**config.mk**
```make
export PLATFORM = asap7
export DESIGN_NAME = uart_rx
export DESIGN_NICKNAME = d
export VERILOG_FILES = /design/src/rtl/uart_rx.sv
export SDC_FILE = /design/constraint.sdc
export NUM_CORES = 1
export LEC_CHECK = 0
export BUFFER_PORTS_ARGS = -buffer_cell BUFx2_ASAP7_75t_R
export CAP_MARGIN = 10
export CORE_ASPECT_RATIO = 1.25
export CORE_MARGIN = 3
export CORE_UTILIZATION = 45
export CORNER = TC
export DETAILED_ROUTE_END_ITERATION = 8
export PLACE_DENSITY_LB_ADDON = 0.12
export SLEW_MARGIN = 20
export SYNTH_ARGS = -nofsm -noshare
export SYNTH_HDL_FRONTEND = slang
export SYNTH_SLANG_ARGS = --single-unit
```
**constraint.sdc**
```tcl
# times in ps, capacitances in fF
create_clock -name clock -period 350 [get_ports clock]
set_clock_uncertainty 20 [all_clocks]
set_input_delay 17.5 -clock clock [delete_from_list [all_inputs] [get_ports clock]]
set_output_delay 17.5 -clock clock [all_outputs]
set_load 10 [all_outputs]
```
**src/rtl/uart_rx.sv**
```systemverilog
// 8-bit asynchronous serial receiver: 1 start, 8 data (LSB first), 1 stop, mid-bit sampling.
// Define UART_RX_PARITY_EN to expect an even-parity bit between the data and stop bits.
module uart_rx #(
  parameter int unsigned CLOCK_DIV = 104
) (
  input  logic       clock,
  input  logic       reset,
  input  logic       rx,
  output logic [7:0] data_out,
  output logic       data_valid,
  output logic       framing_error,
  output logic       parity_error,
  output logic       busy
);

  localparam logic [15:0] HalfCnt = 16'(CLOCK_DIV / 2 - 1);
  localparam logic [15:0] FullCnt = 16'(CLOCK_DIV - 1);

  typedef enum logic [2:0] {StIdle, StStart, StData, StParity, StStop} state_e;

  state_e      state_q, state_d;
  logic        rx_meta_q, rx_s_q, rx_prev_q;
  logic [15:0] cnt_q, cnt_d;
  logic [2:0]  bit_idx_q, bit_idx_d;
  logic [7:0]  shift_q, shift_d;
  logic [7:0]  data_q, data_d;
  logic        valid_q, valid_d;
  logic        ferr_q, ferr_d;
  logic        start_edge;

`ifdef UART_RX_PARITY_EN
  logic        par_bit_q, par_bit_d;
  logic        perr_q, perr_d;
  logic        parity_ok;

  assign parity_ok = ~(^shift_q ^ par_bit_q);
`endif

  assign start_edge = rx_prev_q & ~rx_s_q;

  always_comb begin
    state_d   = state_q;
    cnt_d     = cnt_q + 16'd1;
    bit_idx_d = bit_idx_q;
    shift_d   = shift_q;
    data_d    = data_q;
    valid_d   = 1'b0;
    ferr_d    = 1'b0;
`ifdef UART_RX_PARITY_EN
    par_bit_d = par_bit_q;
    perr_d    = 1'b0;
`endif
    unique case (state_q)
      StIdle: begin
        cnt_d = 16'd0;
        if (start_edge) state_d = StStart;
      end
      StStart: begin
        if (cnt_q == HalfCnt) begin
          cnt_d = 16'd0;
          // A start bit that is high again at mid-bit was a glitch.
          if (!rx_s_q) begin
            state_d   = StData;
            bit_idx_d = 3'd0;
          end else begin
            state_d = StIdle;
          end
        end
      end
      StData: begin
        if (cnt_q == FullCnt) begin
          cnt_d   = 16'd0;
          shift_d = {rx_s_q, shift_q[7:1]};
          if (bit_idx_q == 3'd7) begin
`ifdef UART_RX_PARITY_EN
            state_d = StParity;
`else
            state_d = StStop;
`endif
          end else begin
            bit_idx_d = bit_idx_q + 3'd1;
          end
        end
      end
      StParity: begin
`ifdef UART_RX_PARITY_EN
        if (cnt_q == FullCnt) begin
          cnt_d     = 16'd0;
          par_bit_d = rx_s_q;
          state_d   = StStop;
        end
`else
        cnt_d   = 16'd0;
        state_d = StIdle;
`endif
      end
      StStop: begin
        if (cnt_q == FullCnt) begin
          cnt_d   = 16'd0;
          state_d = StIdle;
          // Framing error wins over parity error.
          if (!rx_s_q) begin
            ferr_d = 1'b1;
`ifdef UART_RX_PARITY_EN
          end else if (!parity_ok) begin
            perr_d = 1'b1;
`endif
          end else begin
            data_d  = shift_q;
            valid_d = 1'b1;
          end
        end
      end
      default: begin
        cnt_d   = 16'd0;
        state_d = StIdle;
      end
    endcase
  end

  always_ff @(posedge clock or posedge reset) begin
    if (reset) begin
      rx_meta_q <= 1'b1;
      rx_s_q    <= 1'b1;
      rx_prev_q <= 1'b1;
      state_q   <= StIdle;
      cnt_q     <= 16'd0;
      bit_idx_q <= 3'd0;
      shift_q   <= 8'h00;
      data_q    <= 8'h00;
      valid_q   <= 1'b0;
      ferr_q    <= 1'b0;
    end else begin
      rx_meta_q <= rx;
      rx_s_q    <= rx_meta_q;
      rx_prev_q <= rx_s_q;
      state_q   <= state_d;
      cnt_q     <= cnt_d;
      bit_idx_q <= bit_idx_d;
      shift_q   <= shift_d;
      data_q    <= data_d;
      valid_q   <= valid_d;
      ferr_q    <= ferr_d;
    end
  end

`ifdef UART_RX_PARITY_EN
  always_ff @(posedge clock or posedge reset) begin
    if (reset) begin
      par_bit_q <= 1'b0;
      perr_q    <= 1'b0;
    end else begin
      par_bit_q <= par_bit_d;
      perr_q    <= perr_d;
    end
  end

  assign parity_error = perr_q;
`else
  assign parity_error = 1'b0;
`endif

  assign data_out      = data_q;
  assign data_valid    = valid_q;
  assign framing_error = ferr_q;
  assign busy          = (state_q != StIdle);

endmodule

```
== Word-level counts from Yosys, hierarchy flattened ==
Cells that the tools add are included.

* Register bits after elaboration: 43
* Input bits: 3
* Word-level logic and storage cells: 56

* Add/sub/neg operators: 2
* Eq/ne operators: 13
* Mux-type cells: 21
* Bitwise gates (word level): 2
* Reductions and logical operators: 8

{| class="wikitable"
|+ Operators with widths
! cell !! count
|-
| 16-bit 2-to-1 mux || 2
|-
| 16-bit case mux with 2 select lines || 1
|-
| 3-bit 2-to-1 mux || 9
|-
| 16-bit by 1-bit adder with 16-bit output (second input constant) || 1
|-
| 16-bit by 6-bit equality test with 1-bit output (second input constant) || 1
|-
| 16-bit by 7-bit equality test with 1-bit output (second input constant) || 1
|-
| 2-bit inequality test (second input constant) || 7
|-
| 3-bit case mux with 4 select lines || 1
|-
| 5-bit AND reduction || 2
|-
| 3-bit equality test (second input constant) || 2
|-
| 1-bit 2-to-1 mux || 6
|-
| 3-bit case mux with 2 select lines || 1
|-
| 3-bit by 1-bit adder with 3-bit output (second input constant) || 1
|-
| 3-bit by 1-bit equality test with 1-bit output (second input constant) || 1
|-
| 3-bit by 2-bit equality test with 1-bit output (second input constant) || 1
|-
| 3-bit zero test || 1
|-
| 3-bit AND reduction || 1
|-
| 3-bit nonzero test || 1
|-
| 2-bit 2-to-1 mux || 1
|-
| 2-bit AND reduction || 1
|-
| 2-bit nonzero test || 1
|-
| 2-bit OR reduction || 1
|-
| 1-bit AND || 1
|-
| 1-bit NOT || 1
|}

== Longest topological paths before layout ==
Gate-level depths: netlist (run 1).

* Word-level depth: 4
* Mapped depth: 7
* Gate-level depth less buffers: 5

== Least setup slack after synthesis (run 1) ==
OpenSTA, ideal clock, no wires.

* Path type: flip-flop to flip-flop
* Start: reg cnt_q[0]
* End: reg bit_idx_q[2]
* Library setup time: 25.7 ps
* Data arrival time: 282.3 ps
* Required time: 304.3 ps
* Setup slack: 22.1 ps
* Cell stages (with the launch flop): 8
* Path buffers: 2
* Path through: DFFASRHQNx1 OR3x1 OR4x1 BUFx6f OR4x1 BUFx3 OA21x2 NOR2x1

* Longest elaborated chain between the ends: 3

{| class="wikitable"
|+ RTL lines
! what !! line !! RTL
|-
| from (decl) || 23 || <nowiki>logic [15:0] cnt_q, cnt_d;</nowiki>
|-
| from (signal assigned) || 138 || <nowiki>cnt_q <= cnt_d;</nowiki>
|-
| 16-bit by 7-bit equality test with 1-bit output or 16-bit by 6-bit equality test with 1-bit output (tied branches) || 71, 59 ||
|-
| 2-bit inequality test (no line) || -- ||
|-
| 5-bit AND reduction (no line) * || -- ||
|-
| to (signal assigned) || 139 || <nowiki>bit_idx_q <= bit_idx_d;</nowiki>
|-
| to (decl) || 24 || <nowiki>logic [2:0] bit_idx_q, bit_idx_d;</nowiki>
|}

Every way passes the cells marked *; elsewhere a longest branch is shown, timed or not.
A chain may end at the register's enable or synchronous reset.

== Final worst setup path (run 1) ==
* Start: reg cnt_q[1]
* End: reg bit_idx_q[2]

The elaborated chain is that of the path after synthesis.

==> results.md, run 1 <==
- The arrival time at the worst endpoint is 352 ps.
- Setup violations remaining at the end of the flow were counted as 0.
- After synthesis the netlist holds a flip-flop and latch count of 43.
- By area the synthesized netlist is led by DFFASRHQNx1_ASAP7_75t_R (54%), AND2x2_ASAP7_75t_R (6.9%), AOI21x1_ASAP7_75t_R (6.5%).
- A synthesized cell averages ~0.16 um2.
- The total negative slack is 0 ps.
- In this run the worst path has a maximum fanout of 10.
- The total global routing overflow is 0.
- Counting tap cells, the placed design contains a total of roughly 320 instances.
- The fill cell instance count of the final layout is ~360.
- Walking the worst path, the cells encountered are OR3x1 -> OR4x1 -> OR4x1 -> OA21x2 -> NOR2x1.
- For the finished layout, the period the worst path requires is around 330 ps.
- The final instance area is between 30 and 40 um2.
- The number of global-route vias before repair is 1,736.
- The run finished with clean final reports.
- Detailed routing inserted a total of between 1,500 and 2,000 vias.
- After detailed routing, the number of remaining DRC violations is 0.
- The cell with the biggest individual delay on the critical path is DFFASRHQNx1_ASAP7_75t_R.
- Headroom to the max-slew limit came out at 70.87%.
- From left edge to right edge, the die measures 13.36 um.
- Once layout is complete, the utilization of the core stands at a little under three fifths.
- The wire-length estimate of the detail-placed layout is ~370 um.
- The filler-free cell count of the finished design is 335.
- The detail route stage leaves a number of antenna-violating nets equal to 0.
- The first global-routing pass estimated roughly 830 um of wire.
- The first routing iteration left between 70 and 80 violations.
- The slew at the pin closest to its max-slew limit is around 93 ps.
- Post-CTS timing repair inserted 0 buffers for setup.
- Among the stages of the critical path, the cell type that occurs most often is OR4x1_ASAP7_75t_R.
- The portion of the post-synthesis area used by sequential elements is ~54%.
- The core footprint is roughly 65 um2.
- For this run, the number of Yosys warnings is 1.
- The maximum number of pins on one net before global-route repair is 17.
- The root buffer cell is BUFx2_ASAP7_75t_R.
- The placed instances occupy a cell area of ~35 um2.
- For this configuration, the core starts out at a cell density of roughly 47%.
- The path type of the worst setup path is reg2reg.
- The total iterations of the first detailed-routing run is 2.
- The number of clock sinks is 43.
- Clock-pin slew was measured on the worst setup and hold paths at around 38 ps.
- Setup repair after global routing left no endpoint under its margin.
- DFFASRHQNx1_ASAP7_75t_R takes more of the synthesized area than any other cell.
- The count of pins over their slew limit came to 0.
- The leakage power of the design is between 20 and 30 nW.
- The share of the clock period used by the worst path is a little over nine tenths.
- The number of antenna cells inserted is 0.
- Static timing analysis puts the maximum clock frequency at roughly 3000 MHz.
- The number of hold violations in the final report is 0.
- Across the run, the number of max-cap violations was 0.
- The number of different library cells used by synthesis comes to 28.
- The net count of the finished layout is around 270.
- In this run, CTS created clock tree buffers numbering 5.
- The power per cell area is ~8500 nW/um2.
- The H-tree was split into 2 levels.
- The ratio of cells with drive above 1 in the final layout is a little under a third.
- The largest vdd supply drop is between 2000 and 2500 uV.
- The critical path's largest stage delay is 82 ps.
- Dividing the detail-routed wire length by the instance count gives roughly 1.5 um.
- Summed over its instances, the top area cell type makes up 53.54% of the synthesized netlist area.
- The sort of element at the end of the critical path is a flop.
- The type of element launching the critical path is a flop.
- Routability-driven placement finished with a final weighted congestion of slightly above 0.5.
- For the worst-skew pair, the clock arrives at the later sink with an insertion delay of 56 ps.
- Buffers placed on the I/O ports in this run total 13.
- The clock passes through at most 2 buffers.
- The layout overhead on the synthesized area is 21.17%.
- In this run the cell area of the synthesized design comes to about 30 um2.
- The tightest min-delay check is of the in2reg type.
- The floorplan step set the die height to 15.20 um.
- Dividing the detail-routed via count by the number of cells gives roughly 5.8.
- After floorplanning, the core was divided into 33 placement rows.
- For the worst setup path, the data required time is approximately 370 ps.
- Broken down by cell family, the worst path's largest delay share belongs to simple AND/OR/NAND/NOR gates.
- The routed design has between 400 and 500 um of wire.
- The TritonCTS clock tree is done.
- Synthesis produced around 200 cells.
- Global routing used around 3.1% of the available tracks across all layers.
- The buffering stage count on the worst path with inverters included is 0.
- The area of the die is just over 200 um2.
- The number of placed I/O pins is 15.
[through the flow]
step / hold WS (ps) / worst slack, ps / total power, mW
6_report: 4.071 / 15.12 / 0.3133
5_1_grt: 2.215 / 5.310 / 0.3230
4_1_cts: 1.965 / 15.43 / 0.3147
3_3_place_gp: 3.034 / 21.43 / 0.2168
2_1_floorplan: -12.88 / 22.09 / 0.2022
3_5_place_dp: 3.173 / 18.56 / 0.2169
[worst paths after layout]
| kind | cells after the start | slack [ps] | from | endpoint |
|---|---|---|---|---|
| worst max-delay path | 5 | 15 | cnt_q[1]$_DFF_PP0_ | bit_idx_q[2]$_DFFE_PP0P_ |
| worst min-delay path | 5 | 4 | rx | rx_meta_q$_DFF_PP1_ |
| worst max register to register | 5 | 15 | cnt_q[1]$_DFF_PP0_ | bit_idx_q[2]$_DFFE_PP0P_ |
| worst min register to register | 1 | 24 | rx_meta_q$_DFF_PP1_ | rx_s_q$_DFF_PP1_ |
| max in group asynchronous | 7 | 214 | reset | shift_q[7]$_DFFE_PP0P_ |
| min in group asynchronous | 6 | 15 | reset | bit_idx_q[0]$_DFFE_PP0P_ |
[synthesized netlist by cell type (all sizes together)]
cell type	number
INV	22
BUF	5
AOI21	17
OR3	12
AND3	15
TIELO	1
XNOR2	1
OA21	6
TIEHI	1
OR4	10
DFFASRHQN	43
NAND2	10
AND2	24
XOR2	4
NOR3	1
NAND3	4
AND4	2
OR2	3
AO21	2
OAI21	5
OA211	1
NOR2	4
OR5	2
[repair_timing]
item,in CTS,in global routing
endpoints found under the hold margin,28,0
resized for setup,0,0
hold buffers,9,0
[flip-flops by register name, indices dropped and copies added (netlist names)]
register       count
shift_q            8
data_valid         1
framing_error      1
cnt_q             16
rx_meta_q          1
bit_idx_q          3
state_q            3
rx_prev_q          1
rx_s_q             1
data_out           8
[routing by layer]
metal / routed length, um / global-route usage [%] / vias to the layer above
M6: 0 / 0 / 0
M2: 204 / 6.758 / 1102
M4: 25 / 1.008 / 16
M3: 253 / 6.181 / 59
M7: 0 / 0 / -
M1: - / - / 751
M5: 14 / 1.034 / 0
[layout by cell type, fill, tap and decap left out, types with 7 or more instances in the layout]
master / Yosys / final
AOI21x1_ASAP7_75t_R: 17 / 17
TIEHIx1_ASAP7_75t_R: 1 / 43
DFFASRHQNx1_ASAP7_75t_R: 43 / 43
BUFx3_ASAP7_75t_R: 1 / 7
OR4x1_ASAP7_75t_R: 8 / 8
OR3x1_ASAP7_75t_R: 11 / 11
INVx1_ASAP7_75t_R: 22 / 21
AND2x2_ASAP7_75t_R: 24 / 24
AND3x1_ASAP7_75t_R: 15 / 15
BUFx2_ASAP7_75t_R: 2 / 27
NAND2x1_ASAP7_75t_R: 10 / 10
[cell families after synthesis]
family,after synthesis,share of synthesized area (%)
DFF,43,53.54
and+or+nand+nor,87,27.25
other,2,0.2874
xor gates and xnor gates,5,2.634
buffers and inverters,27,4.885
AOI/OAI and AO/OA,31,11.40
[final cells by class]
cell class | count | area, um2 | share of cell area, %
clock buffers | 8 | 0.9769 | 2.648
inverters | 22 | 0.9769 | 2.648
multi-input cells | 123 | 12.57 | 34.07
flip-flops and latches | 43 | 16.30 | 44.19
well taps | 66 | 1.925 | 5.217
tie cells | 44 | 1.925 | 5.217
repair buffers | 29 | 2.216 | 6.008
[tightest hold or removal path: stages]
cell	delay [ps]
BUFx2_ASAP7_75t_R	15
BUFx2_ASAP7_75t_R	17
BUFx2_ASAP7_75t_R	17
BUFx2_ASAP7_75t_R	17
BUFx2_ASAP7_75t_R	17
[where the power goes]
group	leakage (nW)	internal [mW]	switching [mW]
sequential	6.38	0.107	0.0157
combinational	18.8	0.0425	0.0500
clock	1.26	0.0503	0.0476
total	26.4	0.200	0.113
No activity file was read; power rests on OpenSTA's default activity.
==> run 2, diff against run 1 <==
--- a/config.mk
+++ b/config.mk
@@ -12,7 +12,7 @@
 export CORE_UTILIZATION = 45
 export CORNER = TC
 export DETAILED_ROUTE_END_ITERATION = 8
-export PLACE_DENSITY_LB_ADDON = 0.12
+export PLACE_DENSITY = 0.65
 export SLEW_MARGIN = 20
 export SYNTH_ARGS = -nofsm -noshare
 export SYNTH_HDL_FRONTEND = slang
==> run 2 against run 1 <==
- first-iteration DRC count shrank 44%
- largest cell class unchanged
- combinational power is 1% lower
- flip-flop and latch count is the same
- clock power decreased by 30%
- final cell count grew 0.30%
- largest power group unchanged
- via count is 1.8% lower
==> results.md, run 2 (synthesized netlist as in run 1, its figures left out) <==
- The peak clock frequency supported by timing is approximately 3000 MHz.
- The number of I/O port buffers is 13.
- The ratio of cells with drive above 1 in the final layout is 31.11%.
- The count of pins over their slew limit came to 0.
- The time the final worst path needs with I/O delays and setup is between 300 and 400 ps.
- Leaving out fill and tap cells, the most frequent cells in the layout are DFFASRHQNx1_ASAP7_75t_R (43), TIEHIx1_ASAP7_75t_R (43), BUFx2_ASAP7_75t_R (27), AND2x2_ASAP7_75t_R (24), INVx1_ASAP7_75t_R (21).
- Data arrives at the worst endpoint at around 360 ps.
- Global routing finished with a remaining overflow of 0.
- The number of clock buffers added by TritonCTS is 5.
- Counting cells, the worst reg-to-reg path comes to 5.
- For this run, design rule violations remaining after detail routing come to 0.
- The number of clock sinks is between 40 and 50.
- The run finished with clean final reports.
- The number of nets still failing antenna checks after routing is 0.
- The top register by number of flip-flops is cnt_q.
- STA classifies the critical path endpoint as a flop.
- The relative slew slack is between 60% and 70%.
- The leakage power of the design is ~26 nW.
- The total area inside the core boundary comes to about 65 um2.
- The first global-routing pass estimated about 800 um of wire.
- Routability-driven placement finished with a final weighted congestion of 0.5233.
- The largest vdd supply drop is between 2000 and 2500 uV.
- The final worst hold slack is about 2.8 ps.
- The cell count of the worst hold path is 5.
- The overall power of the completed layout is ~0.28 mW.
- The class of the tightest hold or removal check is in2reg.
- The layout overhead on the synthesized area is 20.21%.
- The number of gates resized after CTS is 0.
- Dividing the detail-routed wire length by the instance count gives around 1.5 um.
- The detailed placement HPWL is roughly 370 um.
- Counting along the longest clock path gives a buffer depth of 2.
- From left edge to right edge, the die measures 13.36 um.
- The net count of the finished layout is 272.
- Setup repair after global routing left no endpoint under its margin.
- The power per cell area is between 7000 and 8000 nW/um2.
- The number of setup violations in the final report is 0.
- The largest driver fanout on the critical path is 7.
- The initial utilization of the core area, before any placement, comes to between 40% and 50%.
- The slew at the pin closest to its max-slew limit is ~100 ps.
- The root buffer cell is BUFx2_ASAP7_75t_R.
- The number of flip-flops under the largest register name is 16.
- The total iterations of the first detailed-routing run is 2.
- The number of hold violations in the final report is 0.
- The number of cells after detailed placement is 319.
- The die span in y is 15.20 um.
- The utilization after layout is between 50 and 60%.
- The final instance area is 36.60 um2.
- The insertion delay of the later-clocked pin in the worst-skew pair is between 50 and 60 ps.
- The TritonCTS clock tree is done.
- The type of element launching the critical path is a flop.
- The number of global-route vias before repair is around 1,800.
- OpenSTA, run right after detailed placement, puts the worst setup slack at roughly 23 ps.
- The number of antenna diodes in the final layout is 0.
- In the post-route analysis, the smallest setup slack over all paths is between 10 and 15 ps.
- The initial detailed-routing violation count is 40.
- The ratio of routed vias to standard cells is between 5 and 6.
- The share of the clock period used by the worst path is slightly below 100%.
- For this run, the number of standard cells in the final layout without fillers is 336.
- Across all layers, the routed design uses around 1,900 vias.
- The total detailed-routing wirelength is between 400 and 500 um.
- The area of the die is roughly 200 um2.
- The total negative slack is 0 ps.
- The H-tree was split into 2 levels.
- Summing all placed instances gives a cell area of between 30 and 40 um2.
- Entering global routing, the biggest net connects 24 pins.
- Across every metal layer, demand over resource in global routing totals 3.053%.
- The worst path required time is 370 ps.
- Fill cells in the final layout number 384.
- The max-capacitance violation count is 0.
- Clock-pin slew was measured on the worst setup and hold paths at 40 ps.
- The path type of the worst setup path is reg2reg.
- In this run the count of I/O pins placed on the die edge is 15.
- The number of standard-cell rows in the floorplan is 33.
## run 2: cell count changes in the layout (fill, tap and decap cells not counted), sizes merged
cell,delta
BUF,-2
INV,+3
## run 2: critical path: stages (launching register included)
cell	delay, ps
DFFASRHQNx1_ASAP7_75t_R	82
OR5x2_ASAP7_75t_R	70
OR3x1_ASAP7_75t_R	54
OR3x1_ASAP7_75t_R	41
XOR2x2_ASAP7_75t_R	35
AND2x2_ASAP7_75t_R	19
## run 2: worst paths after layout
check                                     from                     end  slack, ps
max                         cnt_q[2]$_DFF_PP0_     cnt_q[15]$_DFF_PP0_         13
min                                         rx     rx_meta_q$_DFF_PP1_          3
max reg2reg                 cnt_q[2]$_DFF_PP0_     cnt_q[15]$_DFF_PP0_         13
min reg2reg                rx_meta_q$_DFF_PP1_        rx_s_q$_DFF_PP1_         24
max in group asynchronous                reset  state_q[1]$_DFFE_PP0P_        224
min in group asynchronous                reset     rx_meta_q$_DFF_PP1_          6
## run 2: layout make-up
type	instances	area, um2	share of cell area [%]
flip-flops and latches	43	16.30	44.54
multi-input cells	123	12.57	34.34
well taps	66	1.925	5.259
clock buffers	5	0.3645	0.9960
clock inverters	3	0.2333	0.6375
repair buffers	30	2.304	6.295
tie cells	44	1.925	5.259
inverters	22	0.9769	2.669
## run 2: timing repair
item | in CTS | in global routing
hold buffers | 9 | 0
setup buffers | 0 | 0
endpoints found under the hold margin | 27 | 0
## run 2: routing by layer
metal,share of wire (%),up-vias,wire (um),track usage [%]
M7,0,-,0,0
M5,3.1,0,15,1.094
M2,38,1060,189,6.172
M4,5.5,14,27,0.9494
M6,0,0,0,0
M3,53,66,259,6.521
M1,-,753,-,-
## run 2: report_power, final
group / internal (mW) / leakage [nW] / total (mW) / switching [mW]
combinational: 0.0418 / 19.0 / 0.0916 / 0.0498
clock: 0.0184 / 0.597 / 0.0685 / 0.0501
sequential: 0.107 / 6.38 / 0.122 / 0.0148
total: 0.167 / 26.0 / 0.282 / 0.115
